--- src/rtl/morse_pkg.sv ---
// Shared Morse definitions: transmitter state encoding, symbol limit and
// interval lengths in Morse time units.
package morse_pkg;

    typedef enum logic [1:0] {
        IDLE,
        SYM_ON,
        SYM_GAP,
        CHAR_GAP
    } tx_state_e;

    localparam int MAX_SYMBOLS = 5;

    localparam logic [2:0] DOT_UNITS      = 3'd1;
    localparam logic [2:0] DASH_UNITS     = 3'd3;
    localparam logic [2:0] SYM_GAP_UNITS  = 3'd1;
    localparam logic [2:0] CHAR_GAP_UNITS = 3'd3;
    localparam logic [2:0] WORD_GAP_UNITS = 3'd7;

    function automatic logic [2:0] sym_units(input logic is_dash);
        return is_dash ? DASH_UNITS : DOT_UNITS;
    endfunction

endpackage

--- src/rtl/morse_tx_if.sv ---
// Character handshake between a character source and the Morse transmitter.
interface morse_tx_if #(
    parameter int MAX_SYMBOLS = morse_pkg::MAX_SYMBOLS
);
    logic                   char_valid;
    logic                   char_ready;
    logic [MAX_SYMBOLS-1:0] char_code;
    logic [2:0]             char_len;
    logic                   word_end;

    modport master (
        output char_valid, char_code, char_len, word_end,
        input  char_ready
    );

    modport slave (
        input  char_valid, char_code, char_len, word_end,
        output char_ready
    );
endinterface

--- src/rtl/morse_unit_timer.sv ---
// Morse unit timebase: cycle counter producing a one-cycle tick per unit and
// a count of whole units elapsed since the last restart.
module morse_unit_timer #(
    parameter int UNIT_CYCLES = 12_000_000
) (
    input  logic       clk,
    input  logic       reset,
    input  logic       restart,
    output logic       unit_tick,
    output logic [2:0] unit_count
);
    localparam int CW = (UNIT_CYCLES > 1) ? $clog2(UNIT_CYCLES) : 1;
    localparam logic [CW-1:0] LAST = CW'(UNIT_CYCLES - 1);

    logic [CW-1:0] cyc_q, cyc_d;
    logic [2:0]    units_q, units_d;

    assign unit_tick  = (cyc_q == LAST);
    assign unit_count = units_q;

    always_comb begin
        cyc_d   = cyc_q + CW'(1);
        units_d = units_q;
        if (restart) begin
            cyc_d   = '0;
            units_d = '0;
        end else if (unit_tick) begin
            cyc_d   = '0;
            units_d = units_q + 3'd1;
        end
    end

    always_ff @(posedge clk) begin
        if (reset) begin
            cyc_q   <= '0;
            units_q <= '0;
        end else begin
            cyc_q   <= cyc_d;
            units_q <= units_d;
        end
    end
endmodule

--- src/rtl/morse_tx.sv ---
// Morse transmitter: accepts one character per handshake and keys it out
// with standard dot/dash/gap timing.
module morse_tx
    import morse_pkg::*;
#(
    parameter int UNIT_CYCLES = 12_000_000,
    parameter int MAX_SYMBOLS = morse_pkg::MAX_SYMBOLS
) (
    input  logic       clk,
    input  logic       reset,
    morse_tx_if.slave  ch,
    output logic       key_out,
    output logic       busy
);
    localparam logic [2:0] MAX_LEN = 3'(MAX_SYMBOLS);

    tx_state_e              state_q, state_d;
    logic [MAX_SYMBOLS-1:0] code_q, code_d;
    logic [2:0]             len_q, len_d;
    logic                   word_q, word_d;
    logic [2:0]             idx_q, idx_d;
    logic [2:0]             tgt_q, tgt_d;
    logic                   key_q, key_d;
    logic                   ready_q, ready_d;

    logic                   restart, unit_tick, expiry;
    logic [2:0]             unit_count, len_in, idx_nxt;

    morse_unit_timer #(.UNIT_CYCLES(UNIT_CYCLES)) u_timer (
        .clk        (clk),
        .reset      (reset),
        .restart    (restart),
        .unit_tick  (unit_tick),
        .unit_count (unit_count)
    );

    assign expiry     = unit_tick && (unit_count == tgt_q - 3'd1);
    assign len_in     = (ch.char_len > MAX_LEN) ? MAX_LEN : ch.char_len;
    assign idx_nxt    = idx_q + 3'd1;
    // Timer is held cleared while idle so every interval starts from zero.
    assign restart    = (state_d != state_q) || (state_q == IDLE);
    assign key_out    = key_q;
    assign ch.char_ready = ready_q;
    assign busy       = (state_q != IDLE);

    always_comb begin
        state_d = state_q;
        code_d  = code_q;
        len_d   = len_q;
        word_d  = word_q;
        idx_d   = idx_q;
        tgt_d   = tgt_q;
        case (state_q)
            IDLE: begin
                if (ch.char_valid && ready_q) begin
                    code_d = ch.char_code;
                    len_d  = len_in;
                    word_d = ch.word_end;
                    idx_d  = '0;
                    if (len_in == 3'd0) begin
                        state_d = CHAR_GAP;
                        tgt_d   = WORD_GAP_UNITS;
                    end else begin
                        state_d = SYM_ON;
                        tgt_d   = sym_units(ch.char_code[0]);
                    end
                end
            end
            SYM_ON: begin
                if (expiry) begin
                    if (idx_q == len_q - 3'd1) begin
                        state_d = CHAR_GAP;
                        tgt_d   = word_q ? WORD_GAP_UNITS : CHAR_GAP_UNITS;
                    end else begin
                        state_d = SYM_GAP;
                        tgt_d   = SYM_GAP_UNITS;
                    end
                end
            end
            SYM_GAP: begin
                if (expiry) begin
                    state_d = SYM_ON;
                    idx_d   = idx_nxt;
                    tgt_d   = sym_units(code_q[idx_nxt]);
                end
            end
            CHAR_GAP: begin
                if (expiry) state_d = IDLE;
            end
            default: state_d = IDLE;
        endcase
        key_d   = (state_d == SYM_ON);
        ready_d = (state_d == IDLE);
    end

    always_ff @(posedge clk) begin
        if (reset) begin
            state_q <= IDLE;
            code_q  <= '0;
            len_q   <= '0;
            word_q  <= 1'b0;
            idx_q   <= '0;
            tgt_q   <= '0;
            key_q   <= 1'b0;
            ready_q <= 1'b1;
        end else begin
            state_q <= state_d;
            code_q  <= code_d;
            len_q   <= len_d;
            word_q  <= word_d;
            idx_q   <= idx_d;
            tgt_q   <= tgt_d;
            key_q   <= key_d;
            ready_q <= ready_d;
        end
    end
endmodule

--- src/flat_wrapper.sv ---
// flat-port wrapper written by rule: the top's interface ports become plain ports
module morse_tx_flat import morse_pkg::*;
#(
    parameter int UNIT_CYCLES = 12_000_000,
    parameter int MAX_SYMBOLS = morse_pkg::MAX_SYMBOLS
)
  (clk, reset, key_out, busy, ch_char_valid, ch_char_code, ch_char_len, ch_word_end, ch_char_ready);
  morse_tx_if #(.MAX_SYMBOLS(MAX_SYMBOLS)) ch_i ();
  input  logic clk;
  input  logic reset;
  output logic key_out;
  output logic busy;
  input wire logic [$bits(ch_i.char_valid)-1:0] ch_char_valid;
  input wire logic [$bits(ch_i.char_code)-1:0] ch_char_code;
  input wire logic [$bits(ch_i.char_len)-1:0] ch_char_len;
  input wire logic [$bits(ch_i.word_end)-1:0] ch_word_end;
  output wire logic [$bits(ch_i.char_ready)-1:0] ch_char_ready;
  assign ch_i.char_valid = ch_char_valid;
  assign ch_i.char_code = ch_char_code;
  assign ch_i.char_len = ch_char_len;
  assign ch_i.word_end = ch_word_end;
  assign ch_char_ready = ch_i.char_ready;
  morse_tx #(.UNIT_CYCLES(UNIT_CYCLES), .MAX_SYMBOLS(MAX_SYMBOLS)) u_core (.clk(clk), .reset(reset), .ch(ch_i), .key_out(key_out), .busy(busy));
endmodule
--- config.mk ---
export PLATFORM = asap7
export DESIGN_NAME = morse_tx_flat
export DESIGN_NICKNAME = d
export VERILOG_FILES = /design/src/rtl/morse_pkg.sv /design/src/rtl/morse_tx_if.sv /design/src/rtl/morse_unit_timer.sv /design/src/rtl/morse_tx.sv /design/src/flat_wrapper.sv
export SDC_FILE = /design/constraint.sdc
export NUM_CORES = 1
export LEC_CHECK = 0
export BUFFER_PORTS_ARGS = -buffer_cell BUFx4_ASAP7_75t_R
export CAP_MARGIN = 20
export CORE_MARGIN = 1
export CORE_UTILIZATION = 43
export CORNER = BC
export CTS_BUF_LIST = BUFx16f_ASAP7_75t_R
export DETAILED_ROUTE_END_ITERATION = 12
export PLACE_DENSITY = 0.71
export SLEW_MARGIN = 5
export SYNTH_ARGS = -nofsm -noshare
export SYNTH_HDL_FRONTEND = slang
export SYNTH_HIERARCHICAL = 1
export SYNTH_MINIMUM_KEEP_SIZE = 0
export SYNTH_SLANG_ARGS = --single-unit
--- constraint.sdc ---
# times in ps, capacitances in fF
create_clock -name clk -period 680 [get_ports clk]
set_input_delay 34 -clock clk [delete_from_list [all_inputs] [get_ports clk]]
set_output_delay 34 -clock clk [all_outputs]
set_load 0.5 [all_outputs]
Word-level counts from Yosys, hierarchy flattened
Cells that the tools add are included.

Muxes and demuxes: 22. Bitwise operators: 0. Div/mod/pow operators: 0. Shift-type cells: 0. Reduce and logical (&&, ||, !) cells: 14. Equality and inequality tests: 11. Order comparisons: 2. Multipliers: 0. Add/sub/neg operators: 5.

Operators with widths (number): 2-to-1 mux 3 bit (9); adder 24 x 1 -> 24 bit, second input constant (1); == test 24 bit, second input constant (1); 2-to-1 mux 2 bit (7); case mux 3 bit (3 select lines) (1); case mux 2 bit (4 select lines) (1); adder 3 x 1 -> 3 bit, second input constant (2); == test 3 bit (2); case mux 3 bit (2 select lines) (1); subtractor 3 x 1 -> 3 bit, second input constant (2); == test 2 x 1 -> 1 bit, second input constant (2); == test 2 bit, second input constant (2); logical NOT 2 bit (2); less-than comparator 3 x 4 -> 1 bit, second input constant (1); != test 2 x 1 -> 1 bit, second input constant (2); AND reduction 4 bit (1); nonzero test 2 bit (2); binary-select mux 1 bit (select 3 bit) (1); > comparator 3 bit, second input constant (1); logical NOT 3 bit (1); AND reduction 3 bit (1); nonzero test 3 bit (1); OR reduction 3 bit (1); logical AND 1 bit (2); 6 further kinds (7).

Output and inout port bits: 3. Bits in writable memories: 0. Memories: 0. Flip-flop bits (word level): 46. Input bits: 12. Bits in latches: 0. Memory bits (read-only): 0. Logic and storage cells: 64.

Logic depth before layout (Yosys ltp)
Gate-level depths: netlist of run 1.

Word-level depth: 9. Mapped depth: 12. Gate-level depth less buffers: 11.

Hierarchy
Netlist of run 1, hierarchy kept.

By module, submodules not included: morse_unit_timer (cells each 128, area an instance 17.933 um2, times used 1, seq. area each 7.873 um2); morse_tx (cells each 129, area an instance 17.000 um2, times used 1, seq. area each 5.540 um2).

Least setup slack after synthesis of run 1
No wires, ideal clock.

Kind: register to register. Start point: register u_core.u_timer.cyc_q[0]. End point: register u_core.u_timer.cyc_q[15]. Slack: 355.9 ps. Period minus slack after synthesis: 324.1 ps. Buffers on the path: 1. Required time: 669.9 ps. Stages on the path, launching flop included: 13. Arrival: 314.0 ps. Library setup time: 10.1 ps. Cells stage by stage: DFFHQNx1 > OR4x2 > OR3x2 > NOR2x1 > AND2x2 > INVx1 > OR4x2 > AO21x2 > NAND2x1 > NOR2x1 > OA21x2 > BUFx6f > OA211x2.

Longest elaborated chain between the ends: 7. Elaborated cells between the ends (all ways): 10. Classes of those cells: add/sub: 1; eq/ne: 2; mux: 4; reduce/logical: 3.

RTL lines: start: declaration (RTL line morse_unit_timer.sv:15) `logic [CW-1:0] cyc_q, cyc_d;`; start signal: assignment (RTL line morse_unit_timer.sv:38) `cyc_q <= cyc_d;`; == test 24 bit (*) (RTL line morse_unit_timer.sv:18) `assign unit_tick = (cyc_q == LAST);`; via u_core.unit_tick (RTL line morse_tx.sv:26) `logic restart, unit_tick, expiry;`; logical AND 1 bit (*) (RTL line morse_tx.sv:37) `assign expiry = unit_tick && (unit_count == tgt_q - 3'd1);`; 2-to-1 mux 2 bit (on tied branches) (RTL line morse_tx.sv:88, morse_tx.sv:70, morse_tx.sv:81); case mux 2 bit (4 select lines) (*) (RTL line morse_tx.sv:53) `case (state_q)`; != test 2 bit (*) (RTL line morse_tx.sv:41) `assign restart = (state_d != state_q) || (state_q == IDLE);`; logical OR 1 bit (*) (RTL line morse_tx.sv:41); via u_core.restart (RTL line morse_tx.sv:26); OR reduction 3 bit (no source line) (*).

Mark *: on every way through the listed nets, which the timed path passes. The rest lies on a longest branch. A chain may end at the register's enable or synchronous reset.

Final worst setup path of run 1
Start point: register u_core.u_timer.cyc_q[0]. End point: register u_core.u_timer.cyc_q[13].

The elaborated chain is that of the path after synthesis.

==> flow_summary.yaml, run 1 <==
floorplan:
  placement_rows: 33
  placeableCoreArea_um2: 79.87
  starting_density_of_the_core: 0.4374
  die_width_um: 11.01
  dieArea_um2: 121.3
  die-height_um: 11.01
  num_io_pins: 15
global_routing:
  grt.overflow.total: 0
  global_routing_usage_on_m4: 0.01652
  most_crowded_layer_after_global_routing: "M2"
  grt_pass1_wl_um: 941
  grt_use_total: 0.05787
  grtUsagem3: 0.1044
  gr_util_m2: 0.1448
  grt_start_max_net_pins: 22
  first_global_vias: 2115
timing:
  max-slew-margin-rel: 0.6329
  setup_viol_count_final: 0
  fin_skew_ps: 3.163
  post_layout_minimum_cycle_time_ps: 357.5
  hold_viol_final: 0
  max_freq_mhz: 2797
  drv_slew: 0
  final_min_period_over_clock_period: 0.5258
  worst_slew_pin_slew_ps: 117.5
  fin_setup_tns_ps: 0
  grt_setup_unrepaired: "no"
  fin_worst_hold_slack_ps: 18.73
setup_path:
  crit_arrival_ps: 385
  cp_peak_stage_delay_ps: 50
  rr_startpoint: "u_core/u_timer/cyc_q[0]$_SDFF_PP0_"
  timing.critical_path.from_type: "flip-flop"
  rr_endpoint: "u_core/u_timer/cyc_q[13]$_SDFF_PP0_"
  critical_path.cell_chain: "OR4x2, OR3x2, NOR2x1, AND2x2, INVx1, OR4x2, AO21x2, NAND2x1, NOR2x1, OA21x2, OA211x2"
  path_max_fanout: 21
  worst-r2r-cell-count: 11
  r2r_slack_ps: 322
  worstSetupPathType: "reg -> reg"
  crit_path_end_kind: "flip-flop"
  crit_slowest_cell: "DFFHQNx1"
  data_required_time_at_the_worst_endpoint_ps: 708
drt:
  vias: 2312
  postRouteWirelength_um: 560
  detail_route.vias_per_cell: 6.901
  detail_route.first_pass.iterations: 4
  m3_length_um: 253
  drt_iter0_drc: 68
  drc_errors: 0
  detail-route-antenna-nets: 0
  m4WireLength_um: 38
  routedWlPerCell_um: 1.672
  wirelength_m2_um: 251
clock_network:
  cts_resized: 0
  ctsLongestPathBuffers: 2
  clk_latency_ps: 33
  cts.htree.levels: 2
  cts-buffers-inserted: 5
  cts_tree: "built"
  cts.sinks: 46
  clock_tree_root_buffer_cell: "BUFx16f"
  clkSlewWorstSetupHoldPaths_ps: 10
  hold_buffers: 0
  post-cts-setup-buffer-count: 0
run:
  reported_max_cap_violation_count: 0
placement:
  finalWeightedCongestion: 0.5501
  placed_cell_area_um2: 37.30
  io_buffers: 14
  place_hpwl_um: 420.9
  place_inst: 327
synth:
  seq_area_frac_synth: 0.3840
  syn_avg_cell_area_um2: 0.1359
  dominantRegCellSynth: "DFFHQNx1"
  post_synthesis_cell_type_count: 39
  total_number_of_yosys_warnings: 34
  synth_area_um2: 34.93
  ys_seq_elements: 46
  asyncSetResetFlopFracSynth: 0
  synth_cells: 257
  synth_fp_nets: 269
finish:
  nNetsFinal: 280
  final_common_cell: "DFFHQNx1"
  final_cell_area_um2: 39.10
  post_route_cells_drive_above_1_share: 0.3271
  areaGrowthSynthToFinish_pct: 11.94
  layout_common_cells: "DFFHQNx1 (46), NAND2x1 (27), AND3x1 (23)"
  num_antenna_cells: 0
  stdcell_count: 335
status:
  outcome: "finished, final reports clean"
hold_path:
  holdCritPathClass: "in -> reg"
  hold_end: "u_core/tgt_q[0]$_SDFFE_PP0P_"
  hold_path_startpoint: "reset"
  min_path_cells: 2
pwr:
  power.static_leakage_nw: 23.72
  power-per-cell-area_nw_per_um2: 6576
  power.ir.vdd_worst_uv: 2435
## state kept, by name, indices dropped and copies added, names as in the netlist
signal	cells
u_core/ch.char_ready	1
u_core/code_q	5
u_core/u_timer/cyc_q	24
u_core/word_q	1
u_core/u_timer/unit_count	3
u_core/idx_q	3
u_core/len_q	3
u_core/tgt_q	3
u_core/state_q	2
u_core/key_out	1
## worst max path at each step
stage	from	endpoint	cells past startpoint
after detailed placement	u_core/u_timer/cyc_q[0]$_SDFF_PP0_	u_core/u_timer/cyc_q[13]$_SDFF_PP0_	11
final	u_core/u_timer/cyc_q[0]$_SDFF_PP0_	u_core/u_timer/cyc_q[13]$_SDFF_PP0_	11
after CTS	u_core/u_timer/cyc_q[0]$_SDFF_PP0_	u_core/u_timer/cyc_q[13]$_SDFF_PP0_	11
after global routing	u_core/u_timer/cyc_q[0]$_SDFF_PP0_	u_core/u_timer/cyc_q[13]$_SDFF_PP0_	11
after floorplan	u_core/u_timer/cyc_q[0]$_SDFF_PP0_	u_core/u_timer/cyc_q[15]$_SDFF_PP0_	12
after global placement	u_core/u_timer/cyc_q[0]$_SDFF_PP0_	u_core/u_timer/cyc_q[18]$_SDFF_PP0_	11
## critical path: cells and delay by family (launching register included)
family	cells	cell delay, ps
simple gates	7	183
compound gates	3	104
flops	1	50
buf+inv	1	6
## per-stage QoR
stage	setup slack (ps)	total power, W	util
5_1_grt	311.0	0.0002632	0.4896
4_1_cts	328.5	0.0002585	0.4896
6_report	322.5	0.0002572	0.4896
3_3_place_gp	329.0	0.0001490	0.4670
2_1_floorplan	355.9	0.0001444	-
3_5_place_dp	325.2	0.0001492	0.4670
## power breakdown
| part | internal, W | total (W) | switching, W |
|---|---|---|---|
| combinational | 0.0000172 | 0.0000325 | 0.0000153 |
| clock | 0.0000689 | 0.000111 | 0.0000418 |
| sequential | 0.000109 | 0.000114 | 0.00000468 |
| total | 0.000195 | 0.000257 | 0.0000618 |
## layer usage
| metal | vias to the layer above | part of all wire |
|---|---|---|
| M4 | 19 | 0.068 |
| M3 | 108 | 0.45 |
| M2 | 1242 | 0.45 |
| M6 | 0 | 0 |
| M1 | 943 | - |
| M7 | - | 0 |
| M5 | 0 | 0.029 |
## synth_stat cells (all sizes together), types with 2 or more instances
cell,instances,area [um^2]
INV,19,0.8311
NAND2,28,2.508
AND2,8,0.6998
AND3,24,2.114
OR2,13,1.225
NOR2,9,0.7873
AOI221,3,0.6124
BUF,10,0.9914
AO211,2,0.4666
OR3,13,1.152
OA21,8,0.8165
DFFHQN,46,13.41
XOR2,5,0.8019
OA211,17,1.983
AOI211,3,0.5249
XNOR2,5,0.8165
AO21,5,0.4520
OR5,4,0.4666
OR4,10,1.050
OAI21,8,0.9331
AND4,2,0.2041
AND5,6,0.6998
AOI21,3,0.3499
## cells by family after synthesis
family | synth area share
buf+inv | 0.05217
simple gates | 0.3168
xor+xnor | 0.04633
flops | 0.3840
compound gates | 0.2008
## cell type report
| class | count | area, um^2 |
|---|---|---|
| clock buffers | 5 | 1.604 |
| clock inverters | 3 | 0.2041 |
| fillers | 404 | 40.77 |
| inverters | 19 | 0.8311 |
| multi-input cells | 182 | 19.70 |
| flip-flops and latches | 46 | 13.41 |
| well taps | 66 | 1.925 |
| repair buffers | 14 | 1.429 |
(Power assumes the default switching activity.)
==> run 2: changes to the inputs <==
--- a/config.mk
+++ b/config.mk
@@ -12,7 +12,7 @@
 export CORNER = BC
 export CTS_BUF_LIST = BUFx16f_ASAP7_75t_R
 export DETAILED_ROUTE_END_ITERATION = 12
-export PLACE_DENSITY = 0.71
+export PLACE_DENSITY = 0.73
 export SLEW_MARGIN = 5
 export SYNTH_ARGS = -nofsm -noshare
 export SYNTH_HDL_FRONTEND = slang
==> constraint.sdc (replaced) <==
# times in ps, capacitances in fF
create_clock -name clk -period 310 [get_ports clk]
set_input_delay 15.5 -clock clk [delete_from_list [all_inputs] [get_ports clk]]
set_output_delay 15.5 -clock clk [all_outputs]
set_load 0.5 [all_outputs]
==> run 2 against run 1 <==
Effect of this change: power increased by 120%; wire length grew 3.9%; critical path depth rose by 1; clock skew shrank 0.33 ps; via count up 6.0%; largest power group unchanged.
==> flow_summary.yaml, run 2 (same netlist as run 1, synthesis figures left out) <==
finish:
  final_cell_area_um2: 40.50
  biggestRegsByFlops: "u_core/u_timer/cyc_q (24), u_core/code_q (5)"
  fillerInstances: 374
  layout_common_cells: "DFFHQNx1 (45), NAND2x1 (27), AND3x1 (23)"
  post-route-util: 0.5071
  num_antenna_cells: 0
  final_common_cell: "DFFHQNx1"
  nNetsFinal: 294
  largest_register_ffs: 24
  areaGrowthSynthToFinish_pct: 15.94
  post_route_cells_drive_above_1_share: 0.3710
  regMostFlops: "u_core/u_timer/cyc_q"
timing:
  worst_slew_pin_slew_ps: 72.66
  fin_worst_hold_slack_ps: 9.600
  post_layout_minimum_cycle_time_ps: 301.0
  grt_setup_unrepaired: "no"
  fin_setup_tns_ps: 0
  setup_viol_count_final: 0
  max-slew-margin-rel: 0.7729
  hold_viol_final: 0
  fin_skew_ps: 2.828
  drv_slew: 0
  final_min_period_over_clock_period: 0.9709
  max_freq_mhz: 3323
run:
  reported_max_cap_violation_count: 0
drt:
  drt_iter0_drc: 48
  detail_route.vias_per_cell: 7.023
  vias: 2451
  detail-route-antenna-nets: 0
  detail_route.first_pass.iterations: 2
  routedWlPerCell_um: 1.668
  postRouteWirelength_um: 582
  drc_errors: 0
global_routing:
  grt_start_max_net_pins: 17
  first_global_vias: 2206
  grt_use_total: 0.05978
  grt.overflow.total: 0
  grt_pass1_wl_um: 970
floorplan:
  die-height_um: 11.01
  dieArea_um2: 121.3
  placement_rows: 33
  num_io_pins: 15
  placeableCoreArea_um2: 79.87
  die_width_um: 11.01
  starting_density_of_the_core: 0.4374
clock_network:
  cts.htree.levels: 2
  cts-buffers-inserted: 5
  clk_latency_ps: 33
  clock_tree_root_buffer_cell: "BUFx16f"
  cts.sinks: 46
  ctsLongestPathBuffers: 2
  cts_tree: "built"
  cts_resized: 0
  clkSlewWorstSetupHoldPaths_ps: 9
placement:
  io_buffers: 14
  placed_cell_area_um2: 38.58
  place_hpwl_um: 437
  finalWeightedCongestion: 0.5550
setup_path:
  crit_arrival_ps: 329
  worstSetupPathType: "reg -> reg"
  path_max_fanout: 16
  data_required_time_at_the_worst_endpoint_ps: 338
  crit_path_end_kind: "flip-flop"
  timing.critical_path.from_type: "flip-flop"
pwr:
  power-per-cell-area_nw_per_um2: 14100
  power.static_leakage_nw: 25.78
  power.ir.vdd_worst_uv: 5080
  fin_total_pwr_w: 0.0005711
hold_path:
  holdCritPathClass: "in -> reg"
status:
  outcome: "finished, final reports clean"
[run 2: where the power goes]
part           internal, W  switching (W)  total (W)  leakage (nW)
Combinational    0.0000397      0.0000349  0.0000746          16.4
Clock             0.000153      0.0000943   0.000247          1.81
Sequential        0.000240     0.00000957   0.000249          7.55
[run 2: area by class of cell]
| class | instances | area [um^2] | share of cell area |
|---|---|---|---|
| Clock buffer | 5 | 1.604 | 0.03960 |
| Clock inverter | 3 | 0.2479 | 0.006120 |
| Timing Repair Buffer | 28 | 2.639 | 0.06515 |
| Multi-Input combinational cell | 182 | 19.81 | 0.4892 |
| Inverter | 19 | 0.8456 | 0.02088 |
| Tap cell | 66 | 1.925 | 0.04752 |
| Sequential cell | 46 | 13.43 | 0.3315 |
[run 2: path summary, 6_finish.rpt]
check	to	cells after the start	slack, ps	start
min	u_core/code_q[2]$_SDFFE_PP0P_	2	10	ch_char_code[2]
max reg2reg	u_core/u_timer/cyc_q[22]$_SDFF_PP0_	12	9	u_core/u_timer/cyc_q[16]$_SDFF_PP0_
min reg2reg	u_core/tgt_q[2]$_SDFFE_PP0P_	1	43	u_core/tgt_q[2]$_SDFFE_PP0P_
max	u_core/u_timer/cyc_q[22]$_SDFF_PP0_	12	9	u_core/u_timer/cyc_q[16]$_SDFF_PP0_
[run 2: timing repair]
action,in CTS,in global routing
setup buffers,0,0
endpoints found under the hold margin,1,0
setup endpoints to repair,0,0
hold buffers,1,0
[run 2: layer usage]
| layer | vias to the layer above | global-route usage | routed length [um] | part of all wire |
|---|---|---|---|---|
| M7 | - | 0 | 0 | 0 |
| M6 | 0 | 0 | 0 | 0 |
| M5 | 0 | 0.01683 | 13 | 0.022 |
| M4 | 18 | 0.01586 | 40 | 0.069 |
| M3 | 120 | 0.1117 | 270 | 0.46 |
| M2 | 1341 | 0.1467 | 257 | 0.44 |
| M1 | 972 | - | - | - |
[run 2: through the flow]
step,worst slack (ps),instances
after floorplan,-6.946,257
after global placement,15.53,340
after detailed placement,13.73,340
after CTS,12.80,349
after global routing,5.206,349
final,9.031,349
[run 2: critical path, stage by stage, from the launching register on]
cell and delay [ps]:
DFFHQNx1 50, NOR3x1 11, AND5x1 34, AND2x2 22
AND2x4 16, INVx2 4, OR4x2 33, AO21x2 28
NAND2x1 14, NOR2x1 12, OA21x2 27, BUFx3 24
AND2x2 16
==> run 3: changes to the inputs <==
--- a/config.mk
+++ b/config.mk
@@ -7,6 +7,7 @@
 export LEC_CHECK = 0
 export BUFFER_PORTS_ARGS = -buffer_cell BUFx4_ASAP7_75t_R
 export CAP_MARGIN = 20
+export CORE_ASPECT_RATIO = 1.4
 export CORE_MARGIN = 1
 export CORE_UTILIZATION = 43
 export CORNER = BC
==> run 3 against run 2 <==
Effect of this change: sequential power barely moved; maximum frequency rose by 1.3%; clock skew fell by 0.53 ps.
==> flow_summary.yaml, run 3 (same netlist as run 1, synthesis figures left out) <==
floorplan:
  die-height_um: 12.66
  num_io_pins: 15
  die_width_um: 9.617
  starting_density_of_the_core: 0.4388
  placement_rows: 39
  dieArea_um2: 121.8
  placeableCoreArea_um2: 79.61
drt:
  detail-route-antenna-nets: 0
  detail_route.vias_per_cell: 6.504
  wirelength_m2_um: 211
  postRouteWirelength_um: 590
  routedWlPerCell_um: 1.634
  m4WireLength_um: 30
  drt_iter0_drc: 64
  detail_route.first_pass.iterations: 4
  drc_errors: 0
  vias: 2348
  m3_length_um: 327
finish:
  nNetsFinal: 294
  layout_common_cells: "DFFHQNx1 (45), NAND2x1 (27), AND3x1 (23)"
  biggestRegsByFlops: "u_core/u_timer/cyc_q (24), u_core/code_q (5)"
  num_antenna_cells: 0
  largest_register_ffs: 24
  regMostFlops: "u_core/u_timer/cyc_q"
  areaGrowthSynthToFinish_pct: 17.49
  final_common_cell: "DFFHQNx1"
  post-route-util: 0.5156
  post_route_cells_drive_above_1_share: 0.3675
setup_path:
  timing.critical_path.from_type: "flip-flop"
  worstSetupPathType: "reg -> reg"
  r2r_slack_ps: 13
  rr_startpoint: "u_core/u_timer/cyc_q[0]$_SDFF_PP0_"
  crit_arrival_ps: 325
  data_required_time_at_the_worst_endpoint_ps: 338
  worst-r2r-cell-count: 12
  crit_path_end_kind: "flip-flop"
  rr_endpoint: "u_core/u_timer/cyc_q[22]$_SDFF_PP0_"
  path_max_fanout: 15
pwr:
  power.ir.vdd_worst_uv: 4702
  power.static_leakage_nw: 25.99
  power-per-cell-area_nw_per_um2: 14490
timing:
  max_freq_mhz: 3367
  setup_viol_count_final: 0
  fin_skew_ps: 2.298
  grt_setup_unrepaired: "no"
  drv_slew: 0
  final_min_period_over_clock_period: 0.9580
  hold_viol_final: 0
  worst_slew_pin_slew_ps: 71.40
  max-slew-margin-rel: 0.7769
  post_layout_minimum_cycle_time_ps: 297.0
  fin_worst_hold_slack_ps: 9.894
global_routing:
  grt_start_max_net_pins: 20
  first_global_vias: 2282
  grt.overflow.total: 0
  grt_pass1_wl_um: 1000
  grt_use_total: 0.06334
clock_network:
  cts_resized: 0
  clk_latency_ps: 32
  clkSlewWorstSetupHoldPaths_ps: 9
  cts-buffers-inserted: 5
  cts.sinks: 46
  cts.htree.levels: 2
  cts_tree: "built"
  clock_tree_root_buffer_cell: "BUFx16f"
  ctsLongestPathBuffers: 2
placement:
  finalWeightedCongestion: 0.5610
  io_buffers: 14
  place_hpwl_um: 446.3
hold_path:
  holdCritPathClass: "in -> reg"
  hold_end: "u_core/code_q[1]$_SDFFE_PP0P_"
  hold_path_startpoint: "ch_char_code[1]"
  min_path_cells: 2
status:
  outcome: "finished, final reports clean"
run:
  reported_max_cap_violation_count: 0
==> run 3: cell type report <==
class / instances / area, um^2
flip-flops and latches: 46 / 13.43
multi-input cells: 182 / 19.81
fillers: 391 / 38.56
inverters: 19 / 0.8456
clock inverters: 2 / 0.1166
well taps: 78 / 2.274
repair buffers: 28 / 2.639
clock buffers: 6 / 1.925
==> run 3: repair_timing <==
item	in CTS	in global routing
hold endpoints to repair	0	1
hold buffers	0	1
setup buffers	0	0
==> run 3: critical path: stages (launching register included) <==
cell      delay [ps]
DFFHQNx2          41
OR4x2             34
OR3x2             35
NOR2x2            14
AND2x4            16
INVx2              4
OR4x2             33
AO21x2            22
NAND2x1           11
NOR2x1            12
OA21x2            26
BUFx3             24
AND2x2            16
==> run 3: worst max path at each step <==
| stage | startpoint | endpoint | slack [ps] | cells after the start |
|---|---|---|---|---|
| CTS | u_core/u_timer/cyc_q[0]$_SDFF_PP0_ | u_core/u_timer/cyc_q[22]$_SDFF_PP0_ | 15 | 12 |
| global placement | u_core/u_timer/cyc_q[0]$_SDFF_PP0_ | u_core/u_timer/cyc_q[22]$_SDFF_PP0_ | 18 | 12 |
| finish | u_core/u_timer/cyc_q[0]$_SDFF_PP0_ | u_core/u_timer/cyc_q[22]$_SDFF_PP0_ | 13 | 12 |
| detailed placement | u_core/u_timer/cyc_q[0]$_SDFF_PP0_ | u_core/u_timer/cyc_q[22]$_SDFF_PP0_ | 16 | 12 |
| floorplan | u_core/u_timer/cyc_q[0]$_SDFF_PP0_ | u_core/u_timer/cyc_q[9]$_SDFF_PP0_ | -7 | 12 |
| global route | u_core/u_timer/cyc_q[4]$_SDFF_PP0_ | u_core/u_timer/cyc_q[22]$_SDFF_PP0_ | 8 | 12 |
==> run 3: power breakdown <==
group	switching [W]	internal (W)
combinational	0.0000352	0.0000397
clock	0.0000922	0.000178
sequential	0.00000958	0.000240
total	0.000137	0.000458
==> run 3: stage by stage <==
stage | power (W) | instances | worst slack (ps) | instance area (um^2) | TNS (ps)
3_5_place_dp | 0.0003302 | 352 | 16.04 | 38.93 | 0
2_1_floorplan | 0.0003169 | 257 | -6.946 | 35.08 | -20.83
6_report | 0.0005948 | 361 | 13.01 | 41.04 | 0
4_1_cts | 0.0005977 | 360 | 14.70 | 40.97 | 0
5_1_grt | 0.0006072 | 361 | 7.875 | 41.04 | 0
3_3_place_gp | 0.0003297 | 352 | 18.26 | 38.93 | 0
==> run 3: metal layers <==
| layer | GRT usage | up-vias | part of all wire |
|---|---|---|---|
| M1 | - | 971 | - |
| M2 | 0.1268 | 1267 | 0.36 |
| M3 | 0.1407 | 93 | 0.55 |
| M4 | 0.01521 | 17 | 0.051 |
| M5 | 0.02349 | 0 | 0.036 |
| M6 | 0 | 0 | 0 |
| M7 | 0 | - | 0 |
